==> config.mk <==
export PLATFORM = asap7
export DESIGN_NAME = led_matrix_frame_decoder
export DESIGN_NICKNAME = d
export VERILOG_FILES = /design/src/rtl/led_matrix_frame_decoder.sv
export SDC_FILE = /design/constraint.sdc
export NUM_CORES = 1
export LEC_CHECK = 0
export BUFFER_PORTS_ARGS = -buffer_cell BUFx2_ASAP7_75t_R
export CAP_MARGIN = 30
export CORE_UTILIZATION = 45
export CORNER = BC
export DETAILED_ROUTE_END_ITERATION = 10
export HOLD_SLACK_MARGIN = 12.0
export MAX_ROUTING_LAYER = M5
export PLACE_DENSITY_LB_ADDON = 0.05
export SETUP_SLACK_MARGIN = 5.0
export SYNTH_ARGS = -nofsm -noshare
export SYNTH_HDL_FRONTEND = slang
export SYNTH_SLANG_ARGS = --single-unit
==> constraint.sdc <==
# times in ps, capacitances in fF
create_clock -name clk -period 780 [get_ports clk]
set_input_delay 156 -clock clk [delete_from_list [all_inputs] [get_ports clk]]
set_output_delay 156 -clock clk [all_outputs]
set_load 2 [all_outputs]
==> src/rtl/led_matrix_frame_decoder.sv <==
// rtl/led_matrix_frame_decoder.sv - 8x8 LED matrix drive-bus frame decoder
//
// Observes the time-multiplexed matrix drive bus and accumulates it over a
// fixed window of enabled cycles. At the close of each window it loads a
// registered 64-pixel snapshot together with summary information.
//
// Ports:
//   clk           rising-edge system clock
//   reset         synchronous, active-high reset
//   en            sample enable; counter and accumulator hold when low
//   tierras[7:0]  row grounds, active-low (bit i low selects row i)
//   voltajes[7:0] column drives, active-high (bit 7 = column 0)
//   rd_row[2:0]   snapshot read address
//   rd_data[7:0]  snapshot row rd_row (combinational read)
//   frame[63:0]   snapshot, row r in bits [8r+7:8r]
//   frame_valid   one-cycle pulse when a new snapshot is loaded
//   pixel_count   lit pixels in the snapshot (0..64)
//   head_found    snapshot has at least one lit pixel
//   head_row/col  coordinate of the first lit pixel (row-major, column 0 first)
//   frame_changed snapshot differs from the previous one
//   multi_row_err more than one row was selected in some sample of the window

module led_matrix_frame_decoder #(
    parameter int FRAME_CYCLES = 8,
    parameter int CNT_W        = 16
) (
    input  logic        clk,
    input  logic        reset,
    input  logic        en,
    input  logic [7:0]  tierras,
    input  logic [7:0]  voltajes,
    input  logic [2:0]  rd_row,
    output logic [7:0]  rd_data,
    output logic [63:0] frame,
    output logic        frame_valid,
    output logic [6:0]  pixel_count,
    output logic        head_found,
    output logic [2:0]  head_row,
    output logic [2:0]  head_col,
    output logic        frame_changed,
    output logic        multi_row_err
);

    localparam logic [CNT_W-1:0] C_LAST = CNT_W'(FRAME_CYCLES - 1);

    logic [63:0]      r_accum;
    logic             r_err_acc;
    logic [CNT_W-1:0] r_cnt;
    logic [63:0]      r_frame;
    logic             r_frame_valid;
    logic [6:0]       r_pixel_count;
    logic             r_head_found;
    logic [2:0]       r_head_row;
    logic [2:0]       r_head_col;
    logic             r_frame_changed;
    logic             r_multi_row_err;

    logic [7:0]       w_sel;
    logic [63:0]      w_contrib;
    logic [63:0]      w_next;
    logic             w_multi;
    logic             w_close;
    logic [6:0]       w_pop;
    logic             w_head_found;
    logic [2:0]       w_head_row;
    logic [2:0]       w_head_col;

    // This cycle's contribution and the candidate snapshot including it.
    always_comb begin
        w_sel     = ~tierras;
        w_contrib = '0;
        for (int i = 0; i < 8; i++) begin
            w_contrib[8*i +: 8] = w_sel[i] ? voltajes : 8'h00;
        end
        w_next  = r_accum | w_contrib;
        // Clearing the lowest set bit leaves something only if two or more rows are selected.
        w_multi = (w_sel & (w_sel - 8'd1)) != 8'd0;
        w_close = en && (r_cnt == C_LAST);
    end

    always_comb begin
        w_pop = '0;
        for (int k = 0; k < 64; k++) begin
            w_pop = w_pop + {6'd0, w_next[k]};
        end
    end

    // Scan in reverse priority so the last hit written is the first pixel in
    // row-major order; column c lives at bit 7-c of its row.
    always_comb begin
        w_head_found = 1'b0;
        w_head_row   = '0;
        w_head_col   = '0;
        for (int r = 7; r >= 0; r--) begin
            for (int c = 7; c >= 0; c--) begin
                if (w_next[8*r + 7 - c]) begin
                    w_head_found = 1'b1;
                    w_head_row   = 3'(r);
                    w_head_col   = 3'(c);
                end
            end
        end
    end

    always_ff @(posedge clk) begin
        if (reset) begin
            r_accum         <= '0;
            r_err_acc       <= 1'b0;
            r_cnt           <= '0;
            r_frame         <= '0;
            r_frame_valid   <= 1'b0;
            r_pixel_count   <= '0;
            r_head_found    <= 1'b0;
            r_head_row      <= '0;
            r_head_col      <= '0;
            r_frame_changed <= 1'b0;
            r_multi_row_err <= 1'b0;
        end else begin
            r_frame_valid <= 1'b0;
            if (w_close) begin
                r_frame         <= w_next;
                r_pixel_count   <= w_pop;
                r_head_found    <= w_head_found;
                r_head_row      <= w_head_row;
                r_head_col      <= w_head_col;
                r_frame_changed <= (w_next != r_frame);
                r_multi_row_err <= r_err_acc | w_multi;
                r_frame_valid   <= 1'b1;
                r_accum         <= '0;
                r_err_acc       <= 1'b0;
                r_cnt           <= '0;
            end else if (en) begin
                r_accum   <= w_next;
                r_err_acc <= r_err_acc | w_multi;
                r_cnt     <= r_cnt + 1'b1;
            end
        end
    end

    assign rd_data       = r_frame[{rd_row, 3'b000} +: 8];
    assign frame         = r_frame;
    assign frame_valid   = r_frame_valid;
    assign pixel_count   = r_pixel_count;
    assign head_found    = r_head_found;
    assign head_row      = r_head_row;
    assign head_col      = r_head_col;
    assign frame_changed = r_frame_changed;
    assign multi_row_err = r_multi_row_err;

endmodule

After elaboration in Yosys (flattened, before gate mapping)
Cells that the tools add are included.
- $add $sub $neg: 65
- eq/ne operators: 2
- shifts and indexed selects: 1
- multiplexer cells: 200
- bitwise logic cells: 4
- reduce and logical (&&, ||, !) cells: 3
- operators with widths (cell ; number):
    7-bit by 1-bit adder with 7-bit output ; 57
    3-bit two-way mux ; 127
    1-bit two-way mux ; 65
    8-bit two-way mux ; 8
    64-bit inequality test ; 1
    64-bit bitwise OR ; 1
    64-bit by 7-bit indexed part select with 8-bit output ; 1
    16-bit by 1-bit adder with 16-bit output, second input constant ; 1
    16-bit by 3-bit equality test with 1-bit output, second input constant ; 1
    8-bit AND ; 1
    8-bit inverter ; 1
    8-bit nonzero test ; 1
    8-bit by 1-bit subtractor with 8-bit output, second input constant ; 1
    6-bit by 1-bit adder with 7-bit output ; 1
    5-bit by 1-bit adder with 6-bit output ; 1
    4-bit by 1-bit adder with 5-bit output ; 1
    3-bit by 1-bit adder with 4-bit output ; 1
    2-bit by 1-bit adder with 3-bit output ; 1
    1-bit by 1-bit adder with 2-bit output ; 1
    2-bit OR reduction ; 1
    1-bit logical AND ; 1
    1-bit bitwise OR ; 1
- flip-flop bits (word level): 162
- input port bits: 22
- output and inout bits: 89
- logic and storage cells: 286

Logic depth before layout (Yosys ltp)
Gate-level depths: netlist (run 1).
- depth after elaboration: 67
- mapped depth: 29
- gate-level depth less buffers: 29

Worst setup path after synthesis (run 1)
Ideal clock, no wire load.
- path type: input-to-reg
- from: input port tierras[0]
- to: register r_pixel_count[5] (netlist: pixel_count[5])
- arrival time: 803.6 ps
- slack: -38.6 ps
- cell stages on the path: 27
- path buffers: 2
- cell sequence: BUFx2 OA21x2 BUFx2 FAx1 FAx1 FAx1 INVx1 FAx1 INVx1 FAx1 INVx1 FAx1 INVx1 FAx1 INVx1 FAx1 AND2x2 FAx1 INVx1 FAx1 INVx1 FAx1 INVx1 FAx1 XNOR2x2 AO21x1 AND2x2
- cells in the longest elaborated chain, start to end: 66
- RTL lines (item ; line ; RTL):
    start, declared ; 30 ; input logic [7:0] tierras,
    8-bit inverter (*) ; 70 ; w_sel = ~tierras;
    8-bit two-way mux (*) ; 73 ; w_contrib[8*i +: 8] = w_sel[i] ? voltajes : 8'h00;
    64-bit bitwise OR (*) ; 75 ; w_next = r_accum | w_contrib;
    1-bit by 1-bit adder with 2-bit output ; 84 ; w_pop = w_pop + {6'd0, w_next[k]};
    2-bit by 1-bit adder with 3-bit output ; 84 ;
    3-bit by 1-bit adder with 4-bit output ; 84 ;
    4-bit by 1-bit adder with 5-bit output ; 84 ;
    5-bit by 1-bit adder with 6-bit output ; 84 ;
    6-bit by 1-bit adder with 7-bit output ; 84 ;
    7-bit by 1-bit adder with 7-bit output (*) (57 in a row) ; 84 ;
    end signal, assigned ; 122 ; r_pixel_count <= w_pop;
    end, declared ; 51 ; logic [6:0] r_pixel_count;
Every way passes the cells marked *; elsewhere a longest branch is shown, timed or not.
A chain may end at the register's enable or synchronous reset.

Worst setup path after layout (run 1)
- from: input port voltajes[1]
- to: register r_pixel_count[5] (netlist: pixel_count[5])
- cells in the longest elaborated chain, start to end: 65
- elaborated cells between the ends (all ways): 72
- those cells by class: add/sub: 63; mux: 8; bitwise: 1
- RTL lines (item ; line ; RTL):
    start, declared ; 31 ; input logic [7:0] voltajes,
    8-bit two-way mux ; 73 ;
    64-bit bitwise OR (*) ; 75 ;
    1-bit by 1-bit adder with 2-bit output ; 84 ;
    2-bit by 1-bit adder with 3-bit output ; 84 ;
    3-bit by 1-bit adder with 4-bit output ; 84 ;
    4-bit by 1-bit adder with 5-bit output ; 84 ;
    5-bit by 1-bit adder with 6-bit output ; 84 ;
    6-bit by 1-bit adder with 7-bit output ; 84 ;
    7-bit by 1-bit adder with 7-bit output (50 in a row) ; 84 ;
    7-bit by 1-bit adder with 7-bit output (*) (7 in a row) ; 84 ;
Marks and branches as above.

==> results of run 1 <==
[sequential cells by signal (all words and copies together) (netlist names)]
name	flops
frame	64
multi_row_err	1
r_err_acc	1
frame_valid	1
pixel_count	7
r_accum	64
frame_changed	1
r_cnt	16
head_found	1
head_row	3
head_col	3
[layout make-up]
type	instances	area, um2
Fill cell	1861	159
Multi-Input combinational cell	794	88.8
Sequential cell	162	47.2
Timing Repair Buffer	211	17.5
Inverter	191	8.57
Clock buffer	25	6.25
Tap cell	134	3.91
Clock inverter	7	1.12
[power groups by stage]
| stage | combinational (W) | sequential, W | clock, W |
|---|---|---|---|
| finish | 0.00126 | 0.000327 | 0.000377 |
| global route | 0.00131 | 0.000327 | 0.000390 |
| CTS | 0.00127 | 0.000327 | 0.000381 |
| detailed placement | 0.00127 | 0.000337 | 0 |
| global placement | 0.00127 | 0.000337 | 0 |
| floorplan | 0.00117 | 0.000336 | 0 |
[worst max-delay path, cell delays in order]
cell                 delay [ps]
BUFx6f_ASAP7_75t_R           10
INVx3_ASAP7_75t_R             5
BUFx6f_ASAP7_75t_R           13
OA21x2_ASAP7_75t_R           21
FAx1_ASAP7_75t_R             49
FAx1_ASAP7_75t_R             59
FAx1_ASAP7_75t_R             46
INVx1_ASAP7_75t_R            16
FAx1_ASAP7_75t_R             36
INVx1_ASAP7_75t_R            14
FAx1_ASAP7_75t_R             39
INVx1_ASAP7_75t_R            15
FAx1_ASAP7_75t_R             38
INVx1_ASAP7_75t_R            12
FAx1_ASAP7_75t_R             39
INVx1_ASAP7_75t_R            13
FAx1_ASAP7_75t_R             38
AND2x2_ASAP7_75t_R           24
FAx1_ASAP7_75t_R             15
INVx1_ASAP7_75t_R            12
FAx1_ASAP7_75t_R             17
INVx1_ASAP7_75t_R            14
FAx1_ASAP7_75t_R             19
INVx1_ASAP7_75t_R            12
FAx1_ASAP7_75t_R             22
XNOR2x2_ASAP7_75t_R          31
AO21x1_ASAP7_75t_R           14
AND2x2_ASAP7_75t_R           14
[placed cells by master (no fill, tap or decap), types with 7 or more instances in the layout]
cell type	Yosys	routed
NAND2x1_ASAP7_75t_R	143	142
OR3x1_ASAP7_75t_R	18	18
AND4x1_ASAP7_75t_R	26	26
AND3x1_ASAP7_75t_R	29	28
AND2x2_ASAP7_75t_R	22	22
BUFx10_ASAP7_75t_R	0	16
OA211x2_ASAP7_75t_R	103	103
INVx1_ASAP7_75t_R	187	183
OR4x1_ASAP7_75t_R	12	12
BUFx6f_ASAP7_75t_R	3	7
OAI21x1_ASAP7_75t_R	20	20
NOR2x1_ASAP7_75t_R	74	74
BUFx2_ASAP7_75t_R	105	107
AO21x1_ASAP7_75t_R	40	40
OA21x2_ASAP7_75t_R	142	142
FAx1_ASAP7_75t_R	55	55
XNOR2x2_ASAP7_75t_R	70	70
DFFHQNx1_ASAP7_75t_R	162	162
OR5x1_ASAP7_75t_R	9	9
BUFx3_ASAP7_75t_R	0	96
[kinds of logic after synthesis]
family / Yosys count / synth area share [%]
xor+xnor: 74 / 7.78
flops: 162 / 31.0
compound gates: 321 / 22.6
fa+ha+maj: 57 / 7.54
buf+inv: 299 / 10.8
simple gates: 342 / 20.3
[stage by stage]
step	std cells	setup WS [ps]	power (W)
floorplan	1255	-37.3	0.00150
global placement	1485	-51.4	0.00161
detailed placement	1485	-58.9	0.00161
CTS	1517	12.5	0.00198
global route	1524	-2.52	0.00203
finish	1524	21.7	0.00196
[per-layer routing]
layer  share of wire (%)  global-route usage [%]
M7                     0                       -
M6                     0                       -
M5                   2.2                    2.56
M4                   7.7                    2.39
M3                    49                    23.8
M2                    41                    27.8
[final timing paths]
path,from,to,cells after the start
worst min register to register,head_row[2],head_row[2],1
worst max register to register,r_accum[5],pixel_count[5],26
worst max-delay path,voltajes[1],pixel_count[5],28
worst min-delay path,head_row[2],head_row[2],1
[repair_timing]
item	in CTS	in global routing
setup buffers	0	7
resized for setup	0	21
setup endpoints to repair	0	3
endpoints found under the hold margin	0	0
==> impl_metrics.ini, run 1 <==
[run_status]
outcome = complete, no violations

[worst_setup_path]
critical_path_peak_fanout = 7
arrival_ps = 817
setup.reg_to_reg.worst_slack_ps = 102
timing_worst_setup_path_type = in -> reg
worst_setup_path_end_kind = register
worstSetupStartpointType = input pin
critPathRequiredTime_ps = 838

[grt]
grt.overflow.total = 0
combined_global_route_utilization_of_all_metal_layers_pct = 15.2
number_of_global_route_vias_before_repair = 9960
grt_first_pass_wirelength_um = 5840
grt_max_degree = 76

[placed_design]
place.gp.congestion = 0.655
place.port_buffers = 110
dp_hpwl_um = 3170
placed_cell_area_um2 = 165

[logic_synthesis]
netlist_instances = 1255
synth.cells.most_frequent = 187 x INVx1_ASAP7_75t_R, 162 x DFFHQNx1_ASAP7_75t_R, 143 x NAND2x1_ASAP7_75t_R
synth.avg_cell_area_um2 = 0.121
synth_ff_type = DFFHQNx1_ASAP7_75t_R
synth_largest_area_cell = DFFHQNx1_ASAP7_75t_R
yosys_register_bits = 162
synth_top_cells_by_area = DFFHQNx1_ASAP7_75t_R 31%, OA21x2_ASAP7_75t_R 9.5%, NAND2x1_ASAP7_75t_R 8.2%
yosysWarningCount = 1
synth_top_area_share_pct = 31.0
synthDistinctLibCells = 30
postSynthNetCount = 1332
synth-async-reset-ratio_pct = 0
netlist_area_um2 = 152
yosysSeqAreaShare_pct = 31.0
synth.most_common_cell = INVx1_ASAP7_75t_R

[sta]
timing.fmax_mhz = 1320
relSlewSlack_pct = 35.0
hold_ws_ps = 36.0
setup_tns_ps = 0
rsz0062_at_grt = yes
clock-skew-final_ps = 4.36
drv_slew = 0
timing_worst_slew_pin_value_ps = 208
fin_crit_sh_pct = 97.2
setup-violations-final = 0
final_hold_viol_count = 0
post-route-min-period_ps = 758

[cts]
clk_pin_slew_worst_paths_ps = 13
numCtsBuffers = 17
cts_tree = done
cts-htree-levels = 4
clock_tree.root_cell = BUFx4_ASAP7_75t_R
numClockSinks = 162
cts-root-to-sink-buffers = 2
clock_latency_ps = 65
cts_hold_buf = 0

[route]
route.m3.wl_um = 1970
detail_route.wirelength.m2_um = 1630
detailedRoute.firstPassIterationCount = 4
drt-wirelength-per-cell_um = 2.62
antenna_violating_nets_post_route = 0
vias = 11300
drc = 0
route.m4.wl_um = 309
routed_wirelength_um = 4000
drt_iter0_markers = 252
route.detailed.vias_per_inst = 7.44

[min_path]
min_path_type = reg -> reg

[die]
fp.dieArea_um2 = 416
boundaryPins = 111
initial_utilization_pct = 45.9
die_height_um = 20.4
core-area_um2 = 332
dieWidth_um = 20.4
fp-row-count = 67

[layout]
diodes = 0
drive_gt1_share_pct = 43.5
areaGrowthSynthToFinish_pct = 13.7
finish.net_count = 1454
stdcell_area_um2 = 173
layout.core_utilization_pct = 52.2

[power_and_ir_drop]
switching_share_pct = 43.7
power_frac_comb_pct = 64.1
seq_power_share_pct = 16.7
worst_ir_drop_vdd_mv = 10.8
cellPowerDensity_nw_per_um2 = 11300
power.static_leakage_nw = 120
power.share.clock_pct = 19.2
net_switching_power_figure_w = 0.000856
cellInternalPower_w = 0.00110

[job]
timing.max_cap.violations = 0
Note: power is estimated with default switching activity, not from simulation.
==> run 2: changes to the inputs <==
==> constraint.sdc (replaced) <==
# times in ps, capacitances in fF
create_clock -name clk -period 640 [get_ports clk]
set_input_delay 128 -clock clk [delete_from_list [all_inputs] [get_ports clk]]
set_output_delay 128 -clock clk [all_outputs]
set_load 2 [all_outputs]
==> run 2 against run 1 <==
- the flow now finishes with violations (negative setup slack)
- global-route usage shrank 0.096 points
- highest routed layer unchanged
- final cell count grew 1.7%
- critical path depth is the same
- via count grew 0.41%
- hold slack is essentially flat
- clock skew grew 0.78 ps
- utilization grew 0.25 points
- wire length is essentially flat
- register-to-register slack lost 140 ps
- worst setup slack lost 110 ps
- count of clock-buffer cells in the layout grew 3
- sequential share of layout area shrank 0.13 points
==> impl_metrics.ini, run 2 (synthesis gave the netlist of run 1 again) <==
[run_status]
outcome = complete, but fails checks
failed_checks = negative setup slack

[cts]
cts-htree-levels = 4
clock_tree.root_cell = BUFx4_ASAP7_75t_R
cts_tree = done
cts-root-to-sink-buffers = 2
numCtsBuffers = 17
clock_latency_ps = 65
clk_pin_slew_worst_paths_ps = 15
cts_hold_buf = 0
numClockSinks = 162

[worst_setup_path]
worst_setup_path_end_kind = register
timing_worst_setup_path_type = in -> reg
critical_path_peak_fanout = 6
r2r_start = r_accum[49]
arrival_ps = 780
critPathRequiredTime_ps = 693
crit_start = voltajes[1]
worstSetupStartpointType = input pin

[route]
drt-wirelength-per-cell_um = 2.58
route.detailed.vias_per_inst = 7.35
vias = 11400
detailedRoute.firstPassIterationCount = 4
drt_iter0_markers = 245
routed_wirelength_um = 3990
antenna_violating_nets_post_route = 0
drc = 0

[die]
fp.dieArea_um2 = 416
die_height_um = 20.4
fp-row-count = 67
boundaryPins = 111
core-area_um2 = 332
initial_utilization_pct = 45.9
dieWidth_um = 20.4

[layout]
drive_gt1_share_pct = 44.5
areaGrowthSynthToFinish_pct = 14.3
fill_cells = 1915
mostFrequentLayoutCell = INVx1_ASAP7_75t_R
most-common-layout-cells = 183 x INVx1_ASAP7_75t_R, 162 x DFFHQNx1_ASAP7_75t_R, 142 x OA21x2_ASAP7_75t_R, 142 x NAND2x1_ASAP7_75t_R, 122 x BUFx3_ASAP7_75t_R
finish.net_count = 1480
diodes = 0
stdcell_count = 1550

[placed_design]
place.gp.congestion = 0.649
dp_hpwl_um = 3220
place.port_buffers = 110
numPlacedInstances = 1512

[power_and_ir_drop]
power_frac_comb_pct = 66.1
cellInternalPower_w = 0.00130
net_switching_power_figure_w = 0.00104
power.static_leakage_nw = 121
worst_ir_drop_vdd_mv = 11.4
seq_power_share_pct = 17.0
switching_share_pct = 44.5
cellPowerDensity_nw_per_um2 = 13400
power.share.clock_pct = 16.9

[min_path]
min_path_type = reg -> reg
hold_path.startpoint = head_row[2]

[job]
timing.max_cap.violations = 0

[sta]
final_hold_viol_count = 0
rsz0062_at_grt = yes
relSlewSlack_pct = 39.3
drv_slew = 0
post-route-worst-setup-slack_ps = -86.7
timing.fmax_mhz = 1380
setup_tns_ps = -346
timing_worst_slew_pin_value_ps = 194
setup-violations-final = 6
clock-skew-final_ps = 5.13
fin_crit_sh_pct = 114
post-route-min-period_ps = 727

[grt]
grt.overflow.total = 0
combined_global_route_utilization_of_all_metal_layers_pct = 15.1
grt_max_degree = 73
number_of_global_route_vias_before_repair = 10100
grt_first_pass_wirelength_um = 5820
run 2: metal layers:
| layer | wire length [um] | up-vias | part of all wire, % | global-route usage (%) |
|---|---|---|---|---|
| M7 | 0 | - | 0 | - |
| M6 | 0 | 0 | 0 | - |
| M5 | 71 | 0 | 1.8 | 2.26 |
| M4 | 291 | 82 | 7.3 | 2.04 |
| M3 | 1980 | 569 | 49 | 23.8 |
| M2 | 1650 | 6464 | 41 | 28.1 |
| M1 | - | 4271 | - | - |
run 2: worst max-delay path, stage by stage:
cell and delay [ps]:
BUFx12f_ASAP7_75t_R 10, INVx5_ASAP7_75t_R 5, BUFx6f_ASAP7_75t_R 13, OA21x2_ASAP7_75t_R 21, FAx1_ASAP7_75t_R 47, FAx1_ASAP7_75t_R 62
FAx1_ASAP7_75t_R 46, INVx1_ASAP7_75t_R 14, FAx1_ASAP7_75t_R 37, INVx1_ASAP7_75t_R 12, FAx1_ASAP7_75t_R 38, INVx1_ASAP7_75t_R 13
FAx1_ASAP7_75t_R 37, INVx1_ASAP7_75t_R 13, FAx1_ASAP7_75t_R 40, INVx1_ASAP7_75t_R 15, FAx1_ASAP7_75t_R 39, AND2x2_ASAP7_75t_R 23
FAx1_ASAP7_75t_R 15, INVx1_ASAP7_75t_R 12, FAx1_ASAP7_75t_R 17, INVx1_ASAP7_75t_R 12, FAx1_ASAP7_75t_R 17, INVx1_ASAP7_75t_R 13
FAx1_ASAP7_75t_R 23, XNOR2x2_ASAP7_75t_R 26, AO21x1_ASAP7_75t_R 13, AND2x2_ASAP7_75t_R 14
run 2: path summary, 6_finish.rpt:
path	slack (ps)	cells after the start	end
worst max-delay path	-87	28	pixel_count[5]
worst min-delay path	36	1	head_row[2]
worst max register to register	-34	25	pixel_count[5]
worst min register to register	36	1	head_row[2]
run 2: power groups by stage:
stage | sequential [W] | clock [W] | combinational, W
final | 0.000399 | 0.000395 | 0.00155
after floorplan | 0.000410 | 0 | 0.00140
after global placement | 0.000411 | 0 | 0.00156
after global routing | 0.000399 | 0.000408 | 0.00162
after detailed placement | 0.000411 | 0 | 0.00156
after CTS | 0.000399 | 0.000398 | 0.00155
run 2: layout make-up:
class / count / area (um2) / area share (%)
multi-input cells: 794 / 88.8 / 51.0
flip-flops and latches: 162 / 47.2 / 27.1
repair buffers: 237 / 19.9 / 11.4
inverters: 191 / 8.57 / 4.92
clock buffers: 28 / 5.51 / 3.16
well taps: 134 / 3.91 / 2.24
clock inverters: 4 / 0.321 / 0.184
run 2: what timing repair did:
| item | CTS | global route |
|---|---|---|
| setup buffers | 4 | 2 |
| pin swaps | 17 | 17 |
| setup endpoints to repair | 6 | 6 |
| gates resized for setup | 18 | 2 |
run 2: metrics by stage:
step           worst slack, ps  instance area (um2)  power [W]  utilization (%)  hold WS [ps]
6_report                 -86.7                  174    0.00234             52.4          36.1
5_1_grt                   -107                  174    0.00243             52.4          36.8
4_1_cts                  -85.6                  174    0.00235             52.4          35.9
3_5_place_dp              -164                  167    0.00198             50.3          35.2
3_3_place_gp              -160                  167    0.00197             50.3          35.3
2_1_floorplan             -147                  153    0.00181                -          34.0
